===== src/rtl/memory_types_pkg.sv =====
// Shared types for the cache-to-memory arbiter: RAM status codes, arbiter
// states, grant identities and the default word width.
package memory_types_pkg;

    localparam int WORD_W = 32;

    typedef enum logic [1:0] {
        FREE   = 2'd0,
        BUSY   = 2'd1,
        ACCESS = 2'd2,
        ERROR  = 2'd3
    } ramstate_t;

    typedef enum logic [1:0] {
        IDLE,
        DGRANT,
        IGRANT
    } arb_state_t;

    typedef enum logic {
        INSTR,
        DATA
    } grant_t;

endpackage


===== src/rtl/memory_arbiter.sv =====
// Serialises icache fetches and dcache reads/writes onto one single-port RAM,
// alternating grants on contention and returning wait/load handshakes.
module memory_arbiter
    import memory_types_pkg::*;
#(
    parameter int WORD_W = memory_types_pkg::WORD_W
) (
    input  logic              CLK,
    input  logic              nRST,
    input  logic              iREN,
    input  logic [WORD_W-1:0] iaddr,
    output logic              iwait,
    output logic [WORD_W-1:0] iload,
    input  logic              dREN,
    input  logic              dWEN,
    input  logic [WORD_W-1:0] daddr,
    input  logic [WORD_W-1:0] dstore,
    output logic              dwait,
    output logic [WORD_W-1:0] dload,
    output logic              ramREN,
    output logic              ramWEN,
    output logic [WORD_W-1:0] ramaddr,
    output logic [WORD_W-1:0] ramstore,
    input  logic [WORD_W-1:0] ramload,
    input  logic [1:0]        ramstate
);

    arb_state_t state_q, state_d;
    grant_t     last_grant_q, last_grant_d;

    logic       d_req;
    logic       i_req;
    logic       ram_access;

    assign d_req      = dREN | dWEN;
    assign i_req      = iREN;
    assign ram_access = (ramstate_t'(ramstate) == ACCESS);

    // Read data is passed straight through; it only means something in the
    // requester's completion cycle.
    assign iload = ramload;
    assign dload = ramload;

    always_ff @(posedge CLK or negedge nRST) begin
        if (!nRST) begin
            state_q      <= IDLE;
            last_grant_q <= INSTR;
        end else begin
            state_q      <= state_d;
            last_grant_q <= last_grant_d;
        end
    end

    always_comb begin
        state_d      = state_q;
        last_grant_d = last_grant_q;
        iwait        = 1'b1;
        dwait        = 1'b1;
        ramREN       = 1'b0;
        ramWEN       = 1'b0;
        ramaddr      = '0;
        ramstore     = '0;

        case (state_q)
            IDLE: begin
                // On a tie the side that was not served last goes next.
                if (d_req && i_req) begin
                    state_d = (last_grant_q == INSTR) ? DGRANT : IGRANT;
                end else if (d_req) begin
                    state_d = DGRANT;
                end else if (i_req) begin
                    state_d = IGRANT;
                end
            end

            DGRANT: begin
                ramaddr  = daddr;
                ramstore = dstore;
                ramWEN   = dWEN;
                ramREN   = dREN & ~dWEN;
                // A dropped request aborts without completing or touching last_grant.
                if (!d_req) begin
                    state_d = IDLE;
                end else if (ram_access) begin
                    dwait        = 1'b0;
                    last_grant_d = DATA;
                    state_d      = IDLE;
                end
            end

            IGRANT: begin
                ramaddr = iaddr;
                ramREN  = iREN;
                if (!i_req) begin
                    state_d = IDLE;
                end else if (ram_access) begin
                    iwait        = 1'b0;
                    last_grant_d = INSTR;
                    state_d      = IDLE;
                end
            end

            default: begin
                state_d = IDLE;
            end
        endcase
    end

endmodule


===== config.mk =====
export PLATFORM = asap7
export DESIGN_NAME = memory_arbiter
export DESIGN_NICKNAME = d
export VERILOG_FILES = /design/src/rtl/memory_types_pkg.sv /design/src/rtl/memory_arbiter.sv
export SDC_FILE = /design/constraint.sdc
export NUM_CORES = 1
export LEC_CHECK = 0
export BUFFER_PORTS_ARGS = -buffer_cell BUFx4_ASAP7_75t_R
export CAP_MARGIN = 20
export CORE_UTILIZATION = 29
export CORNER = BC
export DETAILED_ROUTE_END_ITERATION = 8
export GPL_TIMING_DRIVEN = 0
export PLACE_DENSITY = 0.89
export SETUP_SLACK_MARGIN = 10.0
export SLEW_MARGIN = 10
export SYNTH_ARGS = -nofsm -noshare
export SYNTH_HDL_FRONTEND = slang
export SYNTH_SLANG_ARGS = --single-unit

===== constraint.sdc =====
# times in ps, capacitances in fF
create_clock -name CLK -period 310 [get_ports CLK]
set_clock_uncertainty 10 [all_clocks]
set_input_delay 31 -clock CLK [delete_from_list [all_inputs] [get_ports CLK]]
set_output_delay 31 -clock CLK [all_outputs]
set_load 0.5 [all_outputs]

Word level (Yosys, flattened, before mapping)
Index checks and enable logic that the tools add are counted.
W data, S select, Z words.
{"block": "word_totals", "register_bits": 3, "out_inout_bits": 132}
{"block": "classes", "eq_ne": 8, "muxes": 22, "bitwise": 3, "n_reduce_logical": 4}
{"op": "$pmux W32 S2", "n": 1}
{"op": "$mux W32", "n": 1}
{"op": "$mux W2", "n": 7}
{"op": "$mux W1", "n": 10}
{"op": "$ne A2 B2 Y1 const B", "n": 4}
{"op": "$pmux W2 S3", "n": 1}
{"op": "$reduce_and A5 Y1", "n": 1}
{"op": "$eq A2 B2 Y1 const B", "n": 2}
{"op": "$ne A4 B4 Y1 const B", "n": 1}
{"op": "$pmux W1 S2", "n": 2}
{"op": "$eq A2 B1 Y1 const B", "n": 1}
{"op": "$logic_not A2 Y1", "n": 1}
{"op": "$reduce_bool A2 Y1", "n": 1}
{"op": "$and A1 B1 Y1", "n": 1}
{"op": "$logic_and A1 B1 Y1", "n": 1}
{"op": "$not A1 Y1", "n": 1}
{"op": "$or A1 B1 Y1", "n": 1}

Depth between registers and ports, before layout
Gate-level depths: netlist of the first run.
{"block": "depth", "ltp_word": 4, "depth_mapped": 4}

Worst setup path after synthesis of the first run
Ideal clock, no wire load.
{"block": "synth_path", "path_kind": "flip-flop to output port", "startpoint": "register state_q[0]", "endpoint": "output ramaddr[23]", "arrival_ps": 122.2, "slack_ps": 146.8, "stages_incl_launch_ff": 5, "cell_sequence": "DFFASRHQNx1 > INVx3 > AND2x2 > BUFx3 > AO22x1"}
{"block": "synth_between", "elab_chain_cells": 2}
{"item": "from (decl)", "line_no": "memory_arbiter.sv:28", "source": "arb_state_t state_q, state_d;"}
{"item": "from (signal assigned)", "line_no": "memory_arbiter.sv:49", "source": "state_q <= state_d;"}
{"item": "$eq A2 B2 Y1 or $eq A2 B1 Y1 (tied branches)", "line_no": "memory_arbiter.sv:64", "source": "case (state_q)"}
{"item": "$pmux W32 S2 *", "line_no": "memory_arbiter.sv:64"}
{"item": "to (decl)", "line_no": "memory_arbiter.sv:22", "source": "output logic [WORD_W-1:0] ramaddr,"}
Every way passes the cells marked *; elsewhere a longest branch is shown, timed or not.

Worst setup path after layout of the first run
{"block": "layout_path", "startpoint": "register state_q[0]", "endpoint": "output ramaddr[27]"}
The elaborated chain is that of the path after synthesis.

==> results.yml, run 1 <==
die:
  die_area_um2: 88.27
  rows: 27
  die_x_um: 9.395
  die-height_um: 9.395
  core_area_um2: 53.54
  initial_utilization_pct: 29.63
  ios: 267
critical_path:
  crit_slowest_cell: "DFFASRHQNx1"
  max_stage_delay_ps: 51
  r2r-end: "last_grant_q$_DFFE_PN0P_"
  cp-start-kind: "flop"
  path_class: "flop to primary output"
  crit_required_ps: 269
  crit_chain: "INVx3 -> AND2x2 -> BUFx3 -> AO22x1 -> BUFx4"
  reg2reg_setup_slack_ps: 153
  reg2reg_depth: 4
  crit_fanout: 10
  r2r-start: "state_q[0]$_DFFE_PN0P_"
  setup.worst_path.end_class: "primary output"
  worstPathArrival_ps: 178
clocking:
  cts_buffers: 3
  cts.clk_slew.worst_paths_ps: 7
  cts_max_path_buffers: 2
  root_buffer: "BUFx2"
  cts_tree: "built"
  h-tree-depth: 1
  clk_latency_ps: 25
  postCtsSetupBuffers: 0
  cts_sinks: 3
synth:
  synth_flop_cell: "DFFASRHQNx1"
  synthTopCellsByArea: "BUFx2, AO22x1, AND3x1"
  avgSynthCellArea_um2: 0.09442
  yosys.cell_types.count: 17
  synthTopCellsByCount: "BUFx2, AND3x1, AO22x1, INVx1, OA211x2"
  synth_cells: 168
  synth_top_cell_by_area: "BUFx2"
  synth_top_area_share_pct: 33.55
  synth-async-reset-ratio_pct: 100.0
  yosys_warnings: 1
  syn_area_um2: 15.86
  synth.most_common_cell: "BUFx2"
  synth_seq_cells: 3
  yosysSeqAreaShare_pct: 7.169
sta:
  rsz0062_at_grt: "no"
  fin_tns_setup_ps: 0
  min_period_ps: 219.2
  worst_pin_slew_ps: 35.98
  clock.fmax_ghz: 4.563
  final_max_slew_viol_count: 0
  maxSlewHeadroom_pct: 88.76
  period_share_pct: 70.70
  hold_viol: 0
  setup_viol: 0
final_layout:
  final_cell_area_um2: 41.77
  n_fill_cell: 316
  nets: 545
  final_core_util_pct: 78.02
  drive_above_1_share_pct: 79.95
  fin_cells: 463
  area_delta_synth_final_pct: 163.3
  diodes: 0
route:
  drt_iter0_markers: 30
  highest_layer: "M5"
  wl_m4_um: 187
  num_vias: 2610
  avgViaCountPerCell: 5.637
  dr.pass1.iters: 3
  wl_per_cell_um: 1.987
  drc: 0
  routed_wl_um: 920
  wl_m2_um: 247
  wl_m3_um: 360
  drtAntennaViolNets: 0
pwr:
  powerDensity_mw_per_mm2: 11810
  leakagePower_nw: 27.43
  power_mw: 0.4934
  ir_worst_vdd_uv: 2709
grt:
  grt_max_degree: 11
  overflow: 0
  grt_pass1_vias: 2664
  grt_use_total_pct: 12.06
  grt_pass1_wl_um: 1332
placed_design:
  dp_cells: 458
  gp_congestion: 0.5809
  dp_hpwl_um: 855.8
  placed_area_um2: 41.41
  port_buffers: 234
outcome:
  status: "complete, no violations"
hold_path:
  min_path_type: "input pin to asynchronous set/reset pin"
job:
  drv_cap: 0
## flip-flops by register name, indices dropped and copies added (netlist names)
| signal | count |
|---|---|
| state_q | 2 |
| last_grant_q | 1 |
## logic make-up (layout without fill, tap and decap cells)
group                  Yosys count  count (layout)  synth area share, %
DFF                              3               3                7.169
buffers and inverters           85             324                38.51
AOI/OAI and AO/OA               39              39                31.71
other                            1               3               0.2757
and+or+nand+nor                 40              40                22.33
## per-stage QoR
step	setup slack, ps	hold WS, ps
floorplan	146.8	4.097
global placement	118.3	18.62
detailed placement	117.2	18.87
CTS	89.16	2.745
global route	83.77	2.358
finish	90.84	2.919
## repair_timing
action / CTS / global route
endpoints found under the hold margin: 3 / 0
hold buffers: 1 / 0
gates resized for setup: 0 / 0
## cell usage in the layout, fill, tap and decap left out, drive strengths merged
cell       count
DFFASRHQN      3
OR5            1
AO32           1
NAND2          2
OA211          4
OA21           1
AO22          33
INV            8
AND3          33
TIEHI          3
BUF          316
OR3            1
AND2           3
## per-layer routing
metal  vias up  GRT usage, %
M3         303         21.48
M2        1143         20.17
M6           0             0
M4         153         10.11
M5           0         8.325
M7           -             0
M1        1011             -
## how the worst max path moves through the flow
stage / start / cells after the start / end / slack (ps)
3_3_place_gp: state_q[0]$_DFFE_PN0P_ / 5 / ramaddr[9] / 118
4_1_cts: state_q[0]$_DFFE_PN0P_ / 5 / ramaddr[27] / 89
3_5_place_dp: state_q[0]$_DFFE_PN0P_ / 5 / ramaddr[27] / 117
6_report: state_q[0]$_DFFE_PN0P_ / 5 / ramaddr[27] / 91
5_1_grt: state_q[0]$_DFFE_PN0P_ / 5 / ramaddr[25] / 84
2_1_floorplan: state_q[0]$_DFFE_PN0P_ / 4 / ramaddr[23] / 147
## worst max-delay path: cells and delay by family (launching register included)
kind                   cells  cell delay, ps
DFF                        1              51
AOI/OAI and AO/OA          1              20
and+or+nand+nor            1              25
buffers and inverters      3              55
## power by group
| group | switching [mW] | total [mW] | internal (mW) |
|---|---|---|---|
| sequential | 0.00609 | 0.0277 | 0.0216 |
| clock | 0.00811 | 0.0249 | 0.0168 |
| combinational | 0.138 | 0.441 | 0.302 |
| total | 0.152 | 0.493 | 0.341 |
## cell type report
| type | instances | area, um^2 | area share (%) |
|---|---|---|---|
| timing repair buffer | 235 | 23.95 | 57.35 |
| multi-input combinational | 79 | 8.573 | 20.52 |
| inverter | 8 | 0.3791 | 0.9075 |
| tie | 3 | 0.1312 | 0.3141 |
| clock buffer | 4 | 0.2916 | 0.6981 |
| tap | 54 | 1.575 | 3.770 |
| sequential | 3 | 1.137 | 2.723 |
| buffer | 77 | 5.730 | 13.72 |
Note: power is estimated with default switching activity, not from simulation.
==> inputs of run 2 (changes only) <==
Settings changed: CORE_UTILIZATION 29 to 24, PLACE_DENSITY 0.89 to 0.79.
Clock period 310 ps to 193 ps, I/O delays scaled along.
==> run 2 against run 1 <==
Net effect:
- combinational power rose by 94%
- sequential share of layout area down 0.18 points
- count of clock-buffer cells in the layout unchanged
- critical endpoint is now ramaddr[18]
- largest power group unchanged
==> results.yml, run 2 (synthesis results as in run 1) <==
clocking:
  clk_latency_ps: 25
  cts_buffers: 3
  cts_max_path_buffers: 2
  cts_tree: "built"
  cts_sinks: 3
  h-tree-depth: 1
  root_buffer: "BUFx2"
  cts.clk_slew.worst_paths_ps: 7
pwr:
  netSwitchingFraction_pct: 29.59
  power.switching_mw: 0.2772
  p_seq_share_pct: 4.6
  power_mw: 0.9369
  pwr-share-comb_pct: 91.2
  ir_worst_vdd_uv: 4732
  leakagePower_nw: 30.76
  power_frac_clock_pct: 4.2
  powerDensity_mw_per_mm2: 20940
  power.internal_mw: 0.6597
final_layout:
  drive_above_1_share_pct: 80.71
  largest_reg_flops: 2
  final_cell_area_um2: 44.75
  diodes: 0
  fin_cells: 483
  nets: 561
  area_delta_synth_final_pct: 182.1
  largest_registers: "state_q (2), last_grant_q (1)"
  mostFrequentLayoutCells: "BUFx4, BUFx2, AND3x1, AO22x1, BUFx4f"
  top_register: "state_q"
  mostFrequentLayoutCell: "BUFx4"
critical_path:
  cp-start-kind: "flop"
  r2r-end: "state_q[1]$_DFFE_PN0P_"
  reg2reg_depth: 5
  max_stage_delay_ps: 49
  crit_required_ps: 164
  reg2reg_setup_slack_ps: 40
  startpoint: "state_q[0]$_DFFE_PN0P_"
  crit_chain: "INVx3 -> AND2x4 -> BUFx3 -> AO22x1 -> BUFx4"
  cp_num_cells: 5
  worstPathArrival_ps: 160
  crit_slowest_cell: "DFFASRHQNx1"
  crit_fanout: 5
  r2r-start: "state_q[1]$_DFFE_PN0P_"
  setup.worst_path.end_class: "primary output"
  timing.critical_path.to: "ramaddr[18]"
  path_class: "flop to primary output"
  critical-path-top-delay-family: "flip-flops"
  path_buf_inv: 3
die:
  die_area_um2: 102.6
  die_x_um: 10.13
  ios: 267
  rows: 29
  core_area_um2: 63.42
  initial_utilization_pct: 25.01
  die-height_um: 10.13
route:
  routed_wl_um: 911
  drc: 0
  drtAntennaViolNets: 0
  drt_iter0_markers: 27
  avgViaCountPerCell: 5.532
  dr.pass1.iters: 2
  wl_per_cell_um: 1.886
  num_vias: 2672
  wl_m2_um: 253
  wl_m4_um: 179
  wl_m3_um: 343
sta:
  rsz0062_at_grt: "yes"
  maxSlewHeadroom_pct: 90.25
  hold_viol: 0
  worst_pin_slew_ps: 31.20
  final_max_slew_viol_count: 0
  final.setup.worst_slack_ps: 4.045
  period_share_pct: 97.90
  clock.fmax_ghz: 5.292
  min_period_ps: 189.0
  setup_viol: 0
grt:
  overflow: 0
  grt_use_total_pct: 9.753
  grt_pass1_wl_um: 1265
  grt_pass1_vias: 2626
  grt_max_degree: 11
hold_path:
  min_path_type: "input pin to asynchronous set/reset pin"
placed_design:
  port_buffers: 234
  dp_cells: 462
  placed_area_um2: 41.52
  gp_congestion: 0.5767
  dp_hpwl_um: 817.5
  pre_cts_ws_ps: 10.37
outcome:
  status: "complete, no violations"
job:
  drv_cap: 0
-- run 2: power by group through the flow --
stage	sequential [mW]	combinational (mW)	clock, mW
2_1_floorplan	0.0437	0.295	0
3_3_place_gp	0.0449	0.706	0
3_5_place_dp	0.0451	0.710	0
4_1_cts	0.0429	0.789	0.0400
5_1_grt	0.0435	0.888	0.0414
6_report	0.0427	0.855	0.0393
-- run 2: tightest hold or removal path, cell delays in order --
cell   delay, ps
BUFx2         10
BUFx4         16
BUFx2         15
-- run 2: layout make-up --
type,count,area (um^2)
buffer,76,6.474
clock buffer,4,0.2916
fill,367,18.68
inverter,8,0.3791
multi-input combinational,80,8.777
sequential,3,1.137
tap,58,1.691
tie,3,0.1312
timing repair buffer,251,25.86
-- run 2: what timing repair did --
item | CTS | global route
hold buffers | 2 | 0
cloned | 0 | 7
endpoints found under the hold margin | 3 | 0
setup buffers | 7 | 2
pin swaps | 2 | 1
gates resized for setup | 25 | 33
setup endpoints to repair | 64 | 65
-- run 2: metrics by stage --
stage	hold WS (ps)	util, %	TNS [ps]
after CTS	4.311	68.11	0
after global placement	6.960	65.47	0
after floorplan	-7.604	-	0
after global routing	4.353	70.55	-16.36
final	4.885	70.55	0
after detailed placement	7.122	65.47	0
-- run 2: routing by layer --
layer / vias to the layer above / track usage (%) / part of all wire (%)
M1: 1044 / - / -
M2: 1172 / 16.87 / 28
M3: 302 / 17.05 / 38
M4: 154 / 7.948 / 20
M5: 0 / 6.805 / 15
M6: 0 / 0 / 0
M7: - / 0 / 0
-- run 2: worst min-delay path by stage --
stage / end / slack (ps)
4_1_cts: last_grant_q$_DFFE_PN0P_ / 4
5_1_grt: last_grant_q$_DFFE_PN0P_ / 4
2_1_floorplan: last_grant_q$_DFFE_PN0P_ / -8
6_report: last_grant_q$_DFFE_PN0P_ / 5
3_5_place_dp: last_grant_q$_DFFE_PN0P_ / 7
3_3_place_gp: last_grant_q$_DFFE_PN0P_ / 7
==> inputs of run 3 (changes only) <==
Settings changed: CORE_MARGIN set to 0.5, SKIP_CTS_REPAIR_TIMING set to 1.
==> run 3 against run 2 <==
Net effect:
- non-clock buffer count fell by 8
- global-route usage increased by 1.2 points
- sequential cell count unchanged
- combinational power decreased by 6.2%
- via count shrank 2.1%
- register-to-register slack gained 2 ps
- sequential share of layout area rose by 0.067 points
- hold slack got worse by 0.21 ps
- utilization shrank 1.4 points
- final cell count is 1.9% lower
- worst setup slack better by 0.41 ps
- largest cell class unchanged
- largest power group unchanged
- highest routed layer unchanged
==> results.yml, run 3 (synthesis results as in run 1) <==
route:
  dr.pass1.iters: 2
  drtAntennaViolNets: 0
  drt_iter0_markers: 19
  num_vias: 2617
  drc: 0
  routed_wl_um: 764
  wl_per_cell_um: 1.612
  avgViaCountPerCell: 5.521
placed_design:
  pre_cts_ws_ps: 11.75
  placed_area_um2: 41.52
  port_buffers: 234
  gp_congestion: 0.5807
  dp_hpwl_um: 691.7
final_layout:
  largest_reg_flops: 2
  drive_above_1_share_pct: 81.01
  top_register: "state_q"
  area_delta_synth_final_pct: 174.8
  largest_registers: "state_q (2), last_grant_q (1)"
  mostFrequentLayoutCell: "BUFx4"
  mostFrequentLayoutCells: "BUFx4, BUFx2, AND3x1, AO22x1, BUFx6f"
  nets: 552
  diodes: 0
  final_cell_area_um2: 43.59
critical_path:
  cp-start-kind: "flop"
  crit_fanout: 6
  path_class: "flop to primary output"
  crit_required_ps: 164
  worstPathArrival_ps: 159
  setup.worst_path.end_class: "primary output"
sta:
  worst_pin_slew_ps: 35.15
  hold_viol: 0
  min_period_ps: 188.5
  period_share_pct: 97.69
  final_max_slew_viol_count: 0
  clock.fmax_ghz: 5.304
  rsz0062_at_grt: "yes"
  maxSlewHeadroom_pct: 89.02
  final.setup.worst_slack_ps: 4.457
  setup_viol: 0
clocking:
  h-tree-depth: 1
  cts.clk_slew.worst_paths_ps: 7
  root_buffer: "BUFx2"
  cts_buffers: 3
  clk_latency_ps: 25
  cts_max_path_buffers: 2
  cts_sinks: 3
  cts_tree: "built"
grt:
  grt_pass1_vias: 2721
  grt_use_total_pct: 10.97
  grt_max_degree: 11
  overflow: 0
  grt_pass1_wl_um: 1219
pwr:
  powerDensity_mw_per_mm2: 20300
  leakagePower_nw: 29.36
  ir_worst_vdd_uv: 4645
  power_mw: 0.8848
hold_path:
  min_path_type: "input pin to asynchronous set/reset pin"
die:
  die_x_um: 9.129
  core_area_um2: 63.00
  die_area_um2: 83.34
  die-height_um: 9.129
  initial_utilization_pct: 25.18
  rows: 29
  ios: 267
outcome:
  status: "complete, no violations"
job:
  drv_cap: 0
==> run 3: cell type report <==
class	count	area (um^2)
well taps	58	1.691
clock buffers	4	0.2916
flip-flops and latches	3	1.137
tie cells	3	0.1312
repair buffers	242	24.73
fillers	352	19.41
multi-input cells	79	8.733
inverters	8	0.3791
plain buffers	77	6.503
==> run 3: final timing paths <==
kind / end / cells past startpoint / from / slack, ps
worst max register to register: state_q[1]$_DFFE_PN0P_ / 5 / state_q[1]$_DFFE_PN0P_ / 42
worst min register to register: last_grant_q$_DFFE_PN0P_ / 2 / last_grant_q$_DFFE_PN0P_ / 42
max in group asynchronous: state_q[1]$_DFFE_PN0P_ / 3 / nRST / 157
worst max-delay path: ramaddr[8] / 5 / state_q[0]$_DFFE_PN0P_ / 4
min in group CLK: state_q[0]$_DFFE_PN0P_ / 3 / ramstate[1] / 17
worst min-delay path: state_q[0]$_DFFE_PN0P_ / 3 / nRST / 5
==> run 3: worst max-delay path, stage by stage, from the launching register on <==
cell         delay, ps
DFFASRHQNx1         51
INVx3                9
AND2x4              19
BUFx3               17
AO22x1              18
BUFx4               18
==> run 3: through the flow <==
step | hold slack [ps] | std cells | TNS (ps) | utilization [%]
after CTS | -19.77 | 466 | -376.1 | 66.37
after detailed placement | 7.023 | 462 | 0 | 65.91
after floorplan | -7.604 | 170 | 0 | -
after global routing | 4.040 | 474 | 0 | 69.20
final | 4.675 | 474 | 0 | 69.20
after global placement | 6.930 | 462 | 0 | 65.91
==> run 3: metal layers <==
| layer | vias up | share of wire [%] | track usage [%] | routed length [um] |
|---|---|---|---|---|
| M5 | 0 | 12 | 7.107 | 95 |
| M7 | - | 0 | 0 | 0 |
| M6 | 0 | 0 | 0 | 0 |
| M2 | 1143 | 32 | 21.02 | 244 |
| M4 | 138 | 16 | 7.486 | 123 |
| M1 | 1025 | - | - | - |
| M3 | 311 | 39 | 18.80 | 300 |
==> run 3: where the power goes <==
group,internal (mW),switching [mW]
combinational,0.564,0.238
clock,0.0270,0.0122
sequential,0.0347,0.00868
total,0.626,0.259
